===== config.mk =====
export PLATFORM = ihp-sg13g2
export DESIGN_NAME = fetch_queue
export DESIGN_NICKNAME = d
export VERILOG_FILES = /design/src/rtl/tartaruga_pkg.sv /design/src/rtl/fetch_queue.sv
export SDC_FILE = /design/constraint.sdc
export NUM_CORES = 1
export LEC_CHECK = 0
export BUFFER_PORTS_ARGS = -buffer_cell sg13g2_buf_4
export CAP_MARGIN = 20
export CORE_UTILIZATION = 45
export DETAILED_ROUTE_END_ITERATION = 8
export GPL_TIMING_DRIVEN = 0
export PLACE_DENSITY = 0.72
export SYNTH_ARGS = -nofsm -noshare
export SYNTH_HDL_FRONTEND = slang
export SYNTH_SLANG_ARGS = --single-unit
export TNS_END_PERCENT = 50

===== constraint.sdc =====
create_clock -name clk_i -period 6.68 [get_ports clk_i]
set_clock_uncertainty 0.2 [all_clocks]
set_input_delay 1.336 -clock clk_i [delete_from_list [all_inputs] [get_ports clk_i]]
set_output_delay 1.336 -clock clk_i [all_outputs]
set_load 0.02 [all_outputs]

===== src/rtl/tartaruga_pkg.sv =====
// rtl/tartaruga_pkg.sv - shared datapath types and the default fetch queue depth.
package tartaruga_pkg;

  typedef logic [31:0] bus32_t;
  typedef logic [31:0] instruction_t;

  typedef struct packed {
    bus32_t       pc;
    instruction_t instr;
  } fetch_entry_t;

  localparam int unsigned FETCH_QUEUE_DEPTH = 4;

endpackage


===== src/rtl/fetch_queue.sv =====
// rtl/fetch_queue.sv - fetch-to-decode instruction buffer with flush on taken branch.
// Optional same-cycle fetch-to-decode bypass when FETCH_QUEUE_BYPASS_EN is defined.
module fetch_queue
  import tartaruga_pkg::*;
#(
  parameter int unsigned DEPTH = FETCH_QUEUE_DEPTH
) (
  input  logic                     clk_i,
  input  logic                     rst_i,
  input  logic                     flush_i,
  input  logic                     fetch_valid_i,
  input  bus32_t                   fetch_pc_i,
  input  instruction_t             fetch_instr_i,
  output logic                     fetch_ready_o,
  output logic                     decode_valid_o,
  output bus32_t                   decode_pc_o,
  output instruction_t             decode_instr_o,
  input  logic                     decode_ready_i,
  output logic [$clog2(DEPTH):0]   count_o
);

  localparam int unsigned PW = $clog2(DEPTH);
  localparam int unsigned CW = PW + 1;
  localparam logic [CW-1:0] FULL_COUNT = CW'(DEPTH);

  fetch_entry_t    mem_q [DEPTH];
  logic [PW-1:0]   rd_ptr_q, rd_ptr_d;
  logic [PW-1:0]   wr_ptr_q, wr_ptr_d;
  logic [CW-1:0]   count_q, count_d;

  logic            empty;
  logic            bypass;
  logic            push;
  logic            pop;
  fetch_entry_t    head;

  assign empty         = (count_q == '0);
  assign fetch_ready_o = (count_q != FULL_COUNT);

`ifdef FETCH_QUEUE_BYPASS_EN
  // Reset is folded in so decode never sees a bypassed entry while reset is held.
  assign bypass = empty & fetch_valid_i & ~flush_i & ~rst_i;
`else
  assign bypass = 1'b0;
`endif

  assign pop  = ~empty & decode_ready_i & ~flush_i;
  assign push = fetch_valid_i & fetch_ready_o & ~flush_i & ~(bypass & decode_ready_i);

  assign head           = mem_q[rd_ptr_q];
  assign decode_valid_o = ~empty | bypass;
  assign decode_pc_o    = bypass ? fetch_pc_i    : head.pc;
  assign decode_instr_o = bypass ? fetch_instr_i : head.instr;
  assign count_o        = count_q;

  always_comb begin
    rd_ptr_d = rd_ptr_q;
    wr_ptr_d = wr_ptr_q;
    count_d  = count_q;
    if (flush_i) begin
      rd_ptr_d = wr_ptr_q;
      count_d  = '0;
    end else begin
      if (push) wr_ptr_d = wr_ptr_q + PW'(1);
      if (pop)  rd_ptr_d = rd_ptr_q + PW'(1);
      unique case ({push, pop})
        2'b10:   count_d = count_q + CW'(1);
        2'b01:   count_d = count_q - CW'(1);
        default: count_d = count_q;
      endcase
    end
  end

  always_ff @(posedge clk_i or posedge rst_i) begin
    if (rst_i) begin
      rd_ptr_q <= '0;
      wr_ptr_q <= '0;
      count_q  <= '0;
      for (int i = 0; i < int'(DEPTH); i++) begin
        mem_q[i] <= '0;
      end
    end else begin
      rd_ptr_q <= rd_ptr_d;
      wr_ptr_q <= wr_ptr_d;
      count_q  <= count_d;
      if (push) begin
        mem_q[wr_ptr_q] <= '{pc: fetch_pc_i, instr: fetch_instr_i};
      end
    end
  end

endmodule

# Word-level counts from Yosys, hierarchy flattened
# Cells that the tools add are included.
[op_classes]
addsub = 4
n_mul = 0
div = 0
n_lt_le_gt_ge = 3
eq_ne = 3
n_shift = 0
n_mux = 10
n_bitwise = 8
n_reduce_logical = 5
[ops]
columns = ["operator", "n"]
rows = [
  ["bitwise mux 256 bit", 1],
  ["2-to-1 mux 64 bit", 3],
  ["binary-select mux 64 bit (select 2 bit)", 1],
  ["demux 64 bit (select 2 bit)", 1],
  ["greater-or-equal comparator 3 bit, second input constant", 2],
  ["inverter 2 -> 3 bit", 2],
  ["case mux 3 bit (2 select lines)", 1],
  ["adder 2 x 1 -> 2 bit, second input constant", 2],
  ["bitwise AND 1 bit", 4],
  ["2-to-1 mux 2 bit", 2],
  ["adder 3 x 1 -> 3 bit, second input constant", 1],
  ["logical NOT 3 bit", 1],
  ["< comparator 3 x 1 -> 1 bit, second input constant", 1],
  ["2-to-1 mux 3 bit", 1],
  ["!= test 3 bit, second input constant", 1],
  ["nonzero test 3 bit", 1],
  ["subtractor 3 x 1 -> 3 bit, second input constant", 1],
  ["== test 2 x 1 -> 1 bit, second input constant", 1],
  ["== test 2 bit, second input constant", 1],
  ["inverter 1 bit", 2],
  ["AND reduction 2 bit", 1],
  ["nonzero test 2 bit", 1],
  ["logical AND 1 bit", 1],
]
[word_totals]
register_bits = 263
latch_bits = 0
ramBits = 0
mem_bits_ro = 0
mem_count = 0

# Logic depth before layout (Yosys ltp)
# Gate-level depths: netlist of run 1.
[depth]
word_depth = 7
depth_mapped = 7
depth_no_buf = 4

# Worst setup path after synthesis of run 1
# No wires, ideal clock.
[synth_timing]
kind = "reg2out"
startpoint = "register rd_ptr_q[1]"
endpoint = "output decode_instr_o[10]"
t_arrival_ns = 0.948
required_time_ns = 5.144
path_slack_ns = 4.196
path_stages_with_launch = 5
cell_sequence = "dfrbpq_1 -> buf_1 -> buf_2 -> buf_2 -> mux4_1"
[synth_via]
elab_chain_len = 4
[synth_rtl]
columns = ["item", "line_no", "rtl"]
rows = [
  ["start: declaration", "fetch_queue.sv:27", "logic [PW-1:0] rd_ptr_q, rd_ptr_d;"],
  ["start signal: assignment", "fetch_queue.sv:83", "rd_ptr_q <= rd_ptr_d;"],
  ["inverter 2 -> 3 bit (implied by the code)", "fetch_queue.sv:50", "assign head = mem_q[rd_ptr_q];"],
  ["binary-select mux 64 bit (select 2 bit)", "fetch_queue.sv:50", ""],
  ["2-to-1 mux 64 bit (implied by the code) (2 in a row)", "fetch_queue.sv:50", ""],
  ["end: declaration", "fetch_queue.sv:17", "output instruction_t decode_instr_o,"],
]
# Every way passes these cells. The select of a mux whose other input is x is not followed.

# Worst setup path in the final report of run 1
[layout_timing]
startpoint = "register rd_ptr_q[1]"
endpoint = "output decode_instr_o[7]"
# Same word-level chain as after synthesis.

==> results of run 1 <==
-- worst max-delay path by stage --
stage | slack [ps] | to | cells past startpoint
global placement | -1280 | mem_q[164]$_DFFE_PP0P_ | 2
global route | 2880 | decode_instr_o[7] | 7
floorplan | 490 | count_o[0]$_DFFE_PP0P_ | 1
finish | 3070 | decode_instr_o[7] | 7
CTS | 2980 | decode_instr_o[7] | 7
detailed placement | 3320 | decode_instr_o[7] | 7
-- state kept, by name (all words and copies together) (netlist names) --
signal    count
wr_ptr_q      2
mem_q       256
count_o       3
rd_ptr_q      2
-- area by class of cell --
cell class	instances	share of cell area, %
sequential	263	49.1
multi-input combinational	363	28.7
timing repair buffer	224	9.90
clock buffer	49	7.72
buffer	52	4.54
inverter	3	0.0622
clock inverter	1	0.0207
-- kinds of logic after synthesis --
kind of cell | after synthesis | share of synthesized area (%)
xor gates and xnor gates | 4 | 0.269
buffers and inverters | 55 | 5.58
AOI/OAI and AO/OA | 8 | 0.361
DFF | 263 | 59.6
muxes | 320 | 32.8
and+or+nand+nor | 31 | 1.37
-- report_power, final --
group          internal, mW  switching [mW]
Combinational          1.26           0.759
Clock                 0.965           0.476
Sequential             3.19           0.251
Total                  5.42            1.49
-- layer usage --
layer	track usage, %	vias to the layer above	wire (um)
Metal2	19.1	3190	20500
Metal3	13.2	41	18000
Metal4	0	0	222
Metal1	-	3376	-
Metal5	0	-	0
-- stage by stage --
| step | area, um^2 | setup TNS [ps] | utilization, % | setup WS, ps |
|---|---|---|---|---|
| global route | 26200 | 0 | 55.6 | 2880 |
| CTS | 26200 | 0 | 55.6 | 2980 |
| detailed placement | 24200 | 0 | 51.3 | 3320 |
| finish | 26200 | 0 | 55.6 | 3070 |
| global placement | 23600 | -310070 | 50.0 | -1280 |
| floorplan | 21600 | 0 | - | 494 |
-- worst register-to-register path, stage by stage, from the launching register on --
cell,delay [ps]
dfrbpq_1,190
buf_8,90
nor2_1,130
a21oi_2,140
nand3b_1,100
buf_8,100
buf_1,530
buf_16,210
buf_1,260
mux2_1,230
-- synthesized netlist by cell type --
library cell  instances  area share [%]
a21oi_1               3            0.13
a21oi_2               1           0.067
and2_1                1           0.042
and3_1                2            0.12
buf_1                11            0.37
buf_16               13             2.7
buf_2                 9            0.38
buf_4                 1           0.067
buf_8                18             2.0
dfrbpq_1            263              60
inv_1                 3           0.076
mux2_1              252              21
mux2_2                4            0.37
mux4_1               64              11
nand2_1               9            0.30
nand2b_1              4            0.17
nand3_1               3            0.13
nand3b_1              5            0.29
nor2_1                2           0.067
nor2b_1               1           0.042
nor3_1                1           0.042
nor4_1                1           0.050
o21ai_1               4            0.17
or3_1                 2            0.12
xnor2_1               1           0.067
xor2_1                3            0.20
==> results.json, run 1 <==
{
  "period_share_pct": 54.1,
  "crit_path_start_kind": "flip-flop",
  "cts_tree": "built",
  "slew_viol_final": 0,
  "wl_per_cell_um": 40.6,
  "fmax_ghz": 0.277,
  "crit_start": "rd_ptr_q[1]$_DFFE_PP0P_",
  "io_pins": 138,
  "crit_buf_inv": 6,
  "ant_nets": 0,
  "cts_resized": 0,
  "hold_slack_ps": 114,
  "r2r_cells": 9,
  "vias": 6607,
  "drv_cap": 0,
  "hold_viol": 0,
  "crit_required_ps": 5140,
  "status": "complete, no violations",
  "hold_start": "mem_q[164]$_DFFE_PP0P_",
  "finalWirelength_mm": 38.7,
  "h-tree-depth": 3,
  "row_count": 57,
  "cp_max_fo": 8,
  "overflow": 0,
  "critical_path.top_delay_family": "buffers and inverters",
  "leakage_nw": 1560,
  "mostFrequentLayoutCells": "dfrbpq_1, mux2_1, buf_4, buf_1, mux4_1",
  "cpMostUsedCell": "buf_1",
  "r2r-start": "count_o[0]$_DFFE_PP0P_",
  "rsz0062_at_grt": "no",
  "max_slew_margin_pct": 72.3,
  "nNetsFinal": 1018,
  "cp_slowest_cell": "buf_1",
  "die_y_um": 254,
  "powerDensity_nw_per_um2": 263,
  "cts_hold_buf": 0,
  "yosysWarnings": 1,
  "multiInputGateArea_um2": 7520,
  "cts_num_sinks": 263,
  "antenna_cells": 0,
  "fin_cells": 955,
  "cts_made_buffers": 42,
  "area_growth_pct": 21.4,
  "clk_pin_slew_worst_paths_ps": 30,
  "worstPathCellList": "buf_1, buf_2, buf_1, buf_2, buf_1, mux4_1, buf_4",
  "grt_pass1_wl_mm": 59.0,
  "seq_area_um2": 12900,
  "clock_path_buffers": 3,
  "port_buffers": 134,
  "hpwl_mm": 28.8,
  "yosysSeqAreaShare_pct": 59.6,
  "coreArea_um2": 47200,
  "r2r_end": "mem_q[120]$_DFFE_PP0P_",
  "synth.distinct_cells": 26,
  "endpoint_kind": "output pin",
  "post-cts-setup-buffers": 0,
  "criticalPathCategory": "flip-flop to output pin",
  "drv_fanout": 0,
  "dieArea_um2": 64600,
  "dieWidth_um": 254,
  "synth_nets": 750,
  "tightest_slew_ps": 694,
  "reg2reg_slack_ps": 4390,
  "cp.arrival_ps": 2080,
  "grt_pass1_vias": 7638,
  "syn_inst": 681,
  "p_total_mw": 6.90,
  "via_per_inst": 6.92,
  "initial_core_util_pct": 45.8,
  "drcViolationCount": 0,
  "track_usage_pct": 7.94,
  "drtPass1Iterations": 4,
  "holdPathEnd": "mem_q[164]$_DFFE_PP0P_",
  "cts_root_buf": "buf_8",
  "gp_congestion": 0.502,
  "drive_above_1_share_pct": 24.0,
  "setup_viol": 0,
  "clk_latency_ps": 300,
  "syn_area_per_cell_um2": 31.7,
  "syn_area_um2": 21600,
  "antenna_found_initial": 0,
  "min_period_ps": 3610,
  "drtIter0Drc": 282,
  "grt_max_degree": 9,
  "ys_ff_latch": 263,
  "hold_class": "flip-flop to flip-flop",
  "fillers": 2264,
  "holdPathStages": 1,
  "layout_commonest_cell": "dfrbpq_1",
  "slowest_delay_ps": 370,
  "vdd_drop_max_mv": 3.24,
  "place_inst": 905,
  "nWellTaps": 0
}
(Power assumes the default switching activity.)
==> run 2, diff against run 1 <==
--- a/config.mk
+++ b/config.mk
@@ -5,12 +5,13 @@
 export SDC_FILE = /design/constraint.sdc
 export NUM_CORES = 1
 export LEC_CHECK = 0
+export ABC_AREA = 1
 export BUFFER_PORTS_ARGS = -buffer_cell sg13g2_buf_4
 export CAP_MARGIN = 20
 export CORE_UTILIZATION = 45
 export DETAILED_ROUTE_END_ITERATION = 8
 export GPL_TIMING_DRIVEN = 0
-export PLACE_DENSITY = 0.72
+export PLACE_DENSITY = 0.74
 export SYNTH_ARGS = -nofsm -noshare
 export SYNTH_HDL_FRONTEND = slang
 export SYNTH_SLANG_ARGS = --single-unit
==> constraint.sdc (replaced) <==
create_clock -name clk_i -period 2.92 [get_ports clk_i]
set_clock_uncertainty 0.2 [all_clocks]
set_input_delay 0.584 -clock clk_i [delete_from_list [all_inputs] [get_ports clk_i]]
set_output_delay 0.584 -clock clk_i [all_outputs]
set_load 0.02 [all_outputs]
==> run 2 against run 1 <==
  * Final area rose by 4.7%
  * Clock power grew 130%
  * Non-clock buffer count grew 104
  * Critical path type unchanged
  * Sequential power increased by 130%
  * Synthesized area is 3.7% higher
  * Flip-flop and latch count did not move
  * Largest power group unchanged
  * Die area rose by 3.2%
  * Count of clock-buffer cells in the layout unchanged
  * Utilization increased by 0.60 points
  * Routed wire length up 38%
  * Setup slack got worse by 2800 ps
  * Highest routed layer is now Metal5
  * Largest cell class unchanged
  * Via count rose by 61%
  * Critical endpoint is now decode_instr_o[23]
==> results.json, run 2 <==
{
  "status": "complete, no violations",
  "multiInputGateArea_um2": 7350,
  "holdPathEnd": "mem_q[249]$_DFFE_PP0P_",
  "post-route-util_pct": 56.2,
  "synth.distinct_cells": 23,
  "p_switching_mw": 4.36,
  "cts_root_buf": "buf_8",
  "r2r_end": "mem_q[141]$_DFFE_PP0P_",
  "syn_area_per_cell_um2": 17.1,
  "synth_nets": 1378,
  "grt_use_metal4_pct": 0.395,
  "final_area_um2": 27500,
  "nNetsFinal": 1702,
  "fillers": 2640,
  "gp_congestion": 0.516,
  "via_per_inst": 6.48,
  "dieArea_um2": 66600,
  "internal-power_mw": 11.4,
  "place_inst": 1589,
  "yosysTopAreaCell": "dfrbpq_1",
  "area_growth_pct": 22.6,
  "min_period_ps": 2670,
  "cts_num_sinks": 263,
  "drv_fanout": 0,
  "post-cts-setup-buffers": 0,
  "drcViolationCount": 0,
  "finalWirelength_mm": 53.6,
  "dieWidth_um": 258,
  "die_y_um": 258,
  "cts_hold_buf": 0,
  "seq_area_um2": 12900,
  "cts_tree": "built",
  "clk_latency_ps": 300,
  "r2r-start": "count_o[0]$_DFFE_PP0P_",
  "yosysSeqAreaShare_pct": 57.5,
  "slew_viol_final": 0,
  "regMostFlops": "mem_q",
  "hold_class": "flip-flop to flip-flop",
  "fin_cells": 1639,
  "crit_path_start_kind": "flip-flop",
  "wl_metal2_mm": 27.4,
  "r2r_cells": 13,
  "period_share_pct": 91.5,
  "grt_max_degree": 9,
  "placed_area_um2": 25400,
  "reg2reg_slack_ps": 760,
  "power_frac_seq_pct": 49.7,
  "grt_pass1_vias": 11100,
  "endpoint_kind": "output pin",
  "p_clk_share_pct": 21.1,
  "cts_resized": 0,
  "yosysWarnings": 1,
  "rsz0062_at_grt": "no",
  "mostFrequentLayoutCells": "nand2_1, dfrbpq_1, o21ai_1, buf_1, buf_4",
  "io_pins": 138,
  "grt_pass1_wl_mm": 81.3,
  "antenna_found_initial": 0,
  "drv_cap": 0,
  "synth_area_leaders": "dfrbpq_1, nand2_1, o21ai_1",
  "drtPass1Iterations": 4,
  "holdPathStages": 2,
  "syn_area_um2": 22400,
  "ys.flop_type": "dfrbpq_1",
  "wl_metal4_mm": 1.92,
  "ys_ff_latch": 263,
  "row_count": 58,
  "cp_max_fo": 8,
  "coreArea_um2": 48800,
  "tightest_slew_ps": 581,
  "hold_viol": 0,
  "vdd_drop_max_mv": 10.7,
  "clock_path_buffers": 3,
  "swShare_pct": 27.6,
  "wl_metal3_mm": 24.3,
  "largest_reg_flops": 256,
  "vias": 10600,
  "clk_pin_slew_worst_paths_ps": 30,
  "h-tree-depth": 3,
  "layout_commonest_cell": "nand2_1",
  "setup_viol": 0,
  "synth.most_common_cell": "nand2_1",
  "grt.busiest_layer": "Metal2",
  "hold_start": "mem_q[249]$_DFFE_PP0P_",
  "nWellTaps": 0,
  "hpwl_mm": 40.4,
  "port_buffers": 136,
  "leakage_nw": 1540,
  "drive_above_1_share_pct": 15.6,
  "setup_tns_ps": 0,
  "synth_top_area_share_pct": 57.5,
  "netlist_top_cells_count": "nand2_1, dfrbpq_1, o21ai_1, a21oi_1, inv_1",
  "criticalPathCategory": "flip-flop to output pin",
  "max_slew_margin_pct": 76.8,
  "powerDensity_nw_per_um2": 574,
  "ant_nets": 0,
  "gr-usage-metal2_pct": 25.5,
  "antenna_cells": 0,
  "drtIter0Drc": 588,
  "initial_core_util_pct": 45.9,
  "cts_made_buffers": 42,
  "use_metal3_pct": 17.1,
  "overflow": 0,
  "fmax_ghz": 0.374,
  "cp.arrival_ps": 1890,
  "crit_required_ps": 2140,
  "wl_per_cell_um": 32.7,
  "syn_inst": 1309,
  "track_usage_pct": 10.5,
  "power_frac_comb_pct": 29.2
}
## run 2: cell count changes after synthesis, sizes merged, moves of 48 or more
cell   change
a22oi     +65
nand2    +390
mux4      -64
a21oi    +128
buf       +48
o21ai    +254
inv       +72
mux2     -256
## run 2: kinds of logic (layout without fill, tap and decap cells)
group                  after synthesis  after routing  share of synthesized area [%]
XOR/XNOR                             3              3                          0.194
buffers and inverters              175            505                           9.69
AO/OA/AOI/OAI                      457            457                           19.1
AND/OR/NAND/NOR                    411            411                           13.5
flip-flops                         263            263                           57.5
## run 2: critical path: stages, from the launching register on
cell and delay (ps):
dfrbpq_1 160, buf_1 110, inv_1 80, buf_1 140
buf_1 240, buf_1 170, buf_1 240, nand2_1 100
a22oi_1 180, buf_4 160
## run 2: power groups by stage
stage | registers (mW) | clock network [mW] | logic, mW
finish | 7.84 | 3.33 | 4.60
floorplan | 7.71 | 0 | 2.60
global route | 7.95 | 3.45 | 5.04
detailed placement | 7.85 | 0 | 4.58
CTS | 7.83 | 3.33 | 4.62
global placement | 7.82 | 0 | 4.28
## run 2: how the worst max path moves through the flow
stage / start / end / depth (start not counted)
2_1_floorplan: rst_i / count_o[0]$_DFFE_PP0P_ / 1
3_3_place_gp: rst_i / mem_q[69]$_DFFE_PP0P_ / 2
3_5_place_dp: fetch_valid_i / mem_q[189]$_DFFE_PP0P_ / 11
4_1_cts: rd_ptr_q[0]$_DFFE_PP0P_ / decode_pc_o[2] / 9
5_1_grt: rd_ptr_q[0]$_DFFE_PP0P_ / decode_instr_o[23] / 9
6_report: rd_ptr_q[0]$_DFFE_PP0P_ / decode_instr_o[23] / 9
## run 2: metrics by stage
stage,setup slack [ps],power (mW),hold WS [ps]
CTS,237,15.8,88.0
floorplan,774,10.3,66.7
finish,247,15.8,85.4
global route,85.4,16.4,95.2
detailed placement,435,12.4,80.3
global placement,162,12.1,76.3
## run 2: final cells by class
type / instances / area share, %
flip-flops and latches: 263 / 46.9
inverters: 75 / 1.52
repair buffers: 280 / 11.0
clock inverters: 1 / 0.0198
multi-input cells: 871 / 26.8
clock buffers: 49 / 7.38
plain buffers: 100 / 6.41
## run 2: per-layer routing
| metal | vias up | part of all wire, % |
|---|---|---|
| Metal5 | - | 0.080 |
| Metal3 | 288 | 45 |
| Metal1 | 5249 | - |
| Metal4 | 4 | 3.6 |
| Metal2 | 5080 | 51 |
==> run 3, diff against run 2 <==
--- a/config.mk
+++ b/config.mk
@@ -5,7 +5,7 @@
 export SDC_FILE = /design/constraint.sdc
 export NUM_CORES = 1
 export LEC_CHECK = 0
-export ABC_AREA = 1
+export ABC_AREA = 0
 export BUFFER_PORTS_ARGS = -buffer_cell sg13g2_buf_4
 export CAP_MARGIN = 20
 export CORE_UTILIZATION = 45
==> constraint.sdc (replaced) <==
create_clock -name clk_i -period 2.92 [get_ports clk_i]
set_clock_uncertainty 0.2 [all_clocks]
set_input_delay 0.584 -clock clk_i [delete_from_list [all_inputs] [get_ports clk_i]]
set_output_delay 0.584 -clock clk_i [all_outputs]
set_load 0.01 [all_outputs]
==> run 3 against run 2 <==
  * First-iteration DRC count down 63%
  * Non-clock buffer count down 101
  * Utilization down 0.53 points
  * Worst hold slack better by 29 ps
  * Sequential power up 0.6%
  * Register-to-register slack worse by 150 ps
  * Count of clock-buffer cells in the layout unchanged
  * Power down 1.6%
  * Die area down 3.1%
==> results.json, run 3 (synthesis results as in run 1) <==
{
  "tightest_slew_ps": 665,
  "port_buffers": 134,
  "area_growth_pct": 21.6,
  "holdPathEnd": "mem_q[228]$_DFFE_PP0P_",
  "p_total_mw": 15.5,
  "drcViolationCount": 0,
  "hold_slack_ps": 114,
  "leakage_nw": 1560,
  "r2r_end": "mem_q[75]$_DFFE_PP0P_",
  "post-place-ws_ps": 287,
  "cpMostUsedCell": "buf_2",
  "setup_tns_ps": 0,
  "track_usage_pct": 7.95,
  "grt_pass1_wl_mm": 59.0,
  "drv_fanout": 0,
  "cts_made_buffers": 42,
  "slew_viol_final": 0,
  "endpoint_kind": "output pin",
  "p_switching_mw": 3.12,
  "nNetsFinal": 1021,
  "cp_max_fo": 8,
  "drv_cap": 0,
  "vdd_drop_max_mv": 10.9,
  "mostFrequentLayoutCells": "dfrbpq_1, mux2_1, buf_4, buf_1, mux4_1",
  "clock_path_buffers": 3,
  "setup_viol": 0,
  "via_per_inst": 6.86,
  "hold_start": "mem_q[228]$_DFFE_PP0P_",
  "power_frac_comb_pct": 27.9,
  "hold_class": "flip-flop to flip-flop",
  "nWellTaps": 0,
  "swShare_pct": 20.1,
  "crit_required_ps": 2140,
  "ant_nets": 0,
  "post-cts-setup-buffers": 0,
  "criticalPathCategory": "flip-flop to output pin",
  "layout_commonest_cell": "dfrbpq_1",
  "clk_pin_slew_worst_paths_ps": 20,
  "antenna_cells": 0,
  "cts_root_buf": "buf_8",
  "gp_congestion": 0.508,
  "status": "complete, no violations",
  "grt_pass1_vias": 7619,
  "p_clk_share_pct": 21.2,
  "overflow": 0,
  "internal-power_mw": 12.4,
  "io_pins": 138,
  "clk_latency_ps": 300,
  "finalWorstSetupSlack_ps": 265,
  "dieWidth_um": 254,
  "worstPathCellList": "buf_1, buf_2, buf_2, buf_2, buf_1, mux4_1, buf_4",
  "coreArea_um2": 47200,
  "wl_per_cell_um": 40.5,
  "drtPass1Iterations": 4,
  "initial_core_util_pct": 45.8,
  "r2r-start": "count_o[0]$_DFFE_PP0P_",
  "powerDensity_nw_per_um2": 590,
  "vias": 6576,
  "grt_max_degree": 9,
  "antenna_found_initial": 0,
  "max_slew_margin_pct": 73.5,
  "finalWirelength_mm": 38.8,
  "regMostFlops": "mem_q",
  "row_count": 57,
  "reg2reg_slack_ps": 610,
  "rsz0062_at_grt": "no",
  "cts_num_sinks": 263,
  "cp_slowest_cell": "buf_1",
  "holdPathStages": 1,
  "power_frac_seq_pct": 50.9,
  "cp.arrival_ps": 1870,
  "largest_reg_flops": 256,
  "cts_tree": "built",
  "h-tree-depth": 3,
  "period_share_pct": 90.9,
  "r2r_cells": 9,
  "die_y_um": 254,
  "fmax_ghz": 0.377,
  "dieArea_um2": 64600,
  "crit_path_start_kind": "flip-flop",
  "hpwl_mm": 29.3,
  "drtIter0Drc": 218,
  "drive_above_1_share_pct": 24.3,
  "slowest_delay_ps": 360,
  "min_period_ps": 2660,
  "hold_viol": 0
}
## run 3: cell count changes in the layout (fill, tap and decap cells not counted), sizes merged, moves of 3 or more
cell and delta:
mux4 +64, nand3b +5, nand2b +3, nand2 -390, a21oi -128, o21ai -254
a22oi -65, inv -72, buf -101, xor2 +3, mux2 +256
## run 3: worst max-delay path by stage
stage / startpoint / endpoint / slack (ps) / depth (start not counted)
floorplan: rst_i / count_o[0]$_DFFE_PP0P_ / 770 / 1
global placement: rst_i / mem_q[36]$_DFFE_PP0P_ / 170 / 2
detailed placement: rd_ptr_q[1]$_DFFE_PP0P_ / decode_pc_o[19] / 290 / 7
CTS: rd_ptr_q[1]$_DFFE_PP0P_ / decode_pc_o[11] / 20 / 7
global route: rd_ptr_q[0]$_DFFE_PP0P_ / decode_instr_o[21] / 80 / 7
finish: rd_ptr_q[1]$_DFFE_PP0P_ / decode_pc_o[12] / 260 / 7
## run 3: per-layer routing
layer	up-vias	GRT usage, %	wire, um
Metal4	0	0	220
Metal3	31	13.3	18000
Metal5	-	0	0
Metal2	3167	19.1	20600
Metal1	3378	-	-
## run 3: repair_timing
item | in CTS | in global routing
setup endpoints to repair | 7 | 8
pin swaps | 0 | 0
hold buffers | 0 | 0
gates resized for setup | 2 | 1
## run 3: layout make-up
class                      instances  area (um^2)
buffer                            52         1190
clock buffer                      49         2030
clock inverter                     1         5.44
fill                            2236        20900
inverter                           3         21.8
multi-input combinational        363         7520
sequential                       263        12900
timing repair buffer             227         2630
## run 3: power by group through the flow
stage	clock network, mW	logic [mW]	registers [mW]
5_1_grt	3.45	4.65	8.01
3_5_place_dp	0	4.39	7.93
3_3_place_gp	0	4.22	7.91
4_1_cts	3.31	4.43	7.90
2_1_floorplan	0	2.81	7.71
6_report	3.29	4.33	7.89
## run 3: through the flow
step,utilization (%),area (um^2),std cells
2_1_floorplan,-,21600,681
3_3_place_gp,50.0,23600,815
3_5_place_dp,51.4,24200,908
4_1_cts,55.7,26300,958
5_1_grt,55.7,26300,958
6_report,55.7,26300,958
## run 3: worst max-delay path: cells and delay by family (launching register included)
kind / cells / cell delay (ps)
buffers and inverters: 6 / 1050
DFF: 1 / 170
muxes: 1 / 340
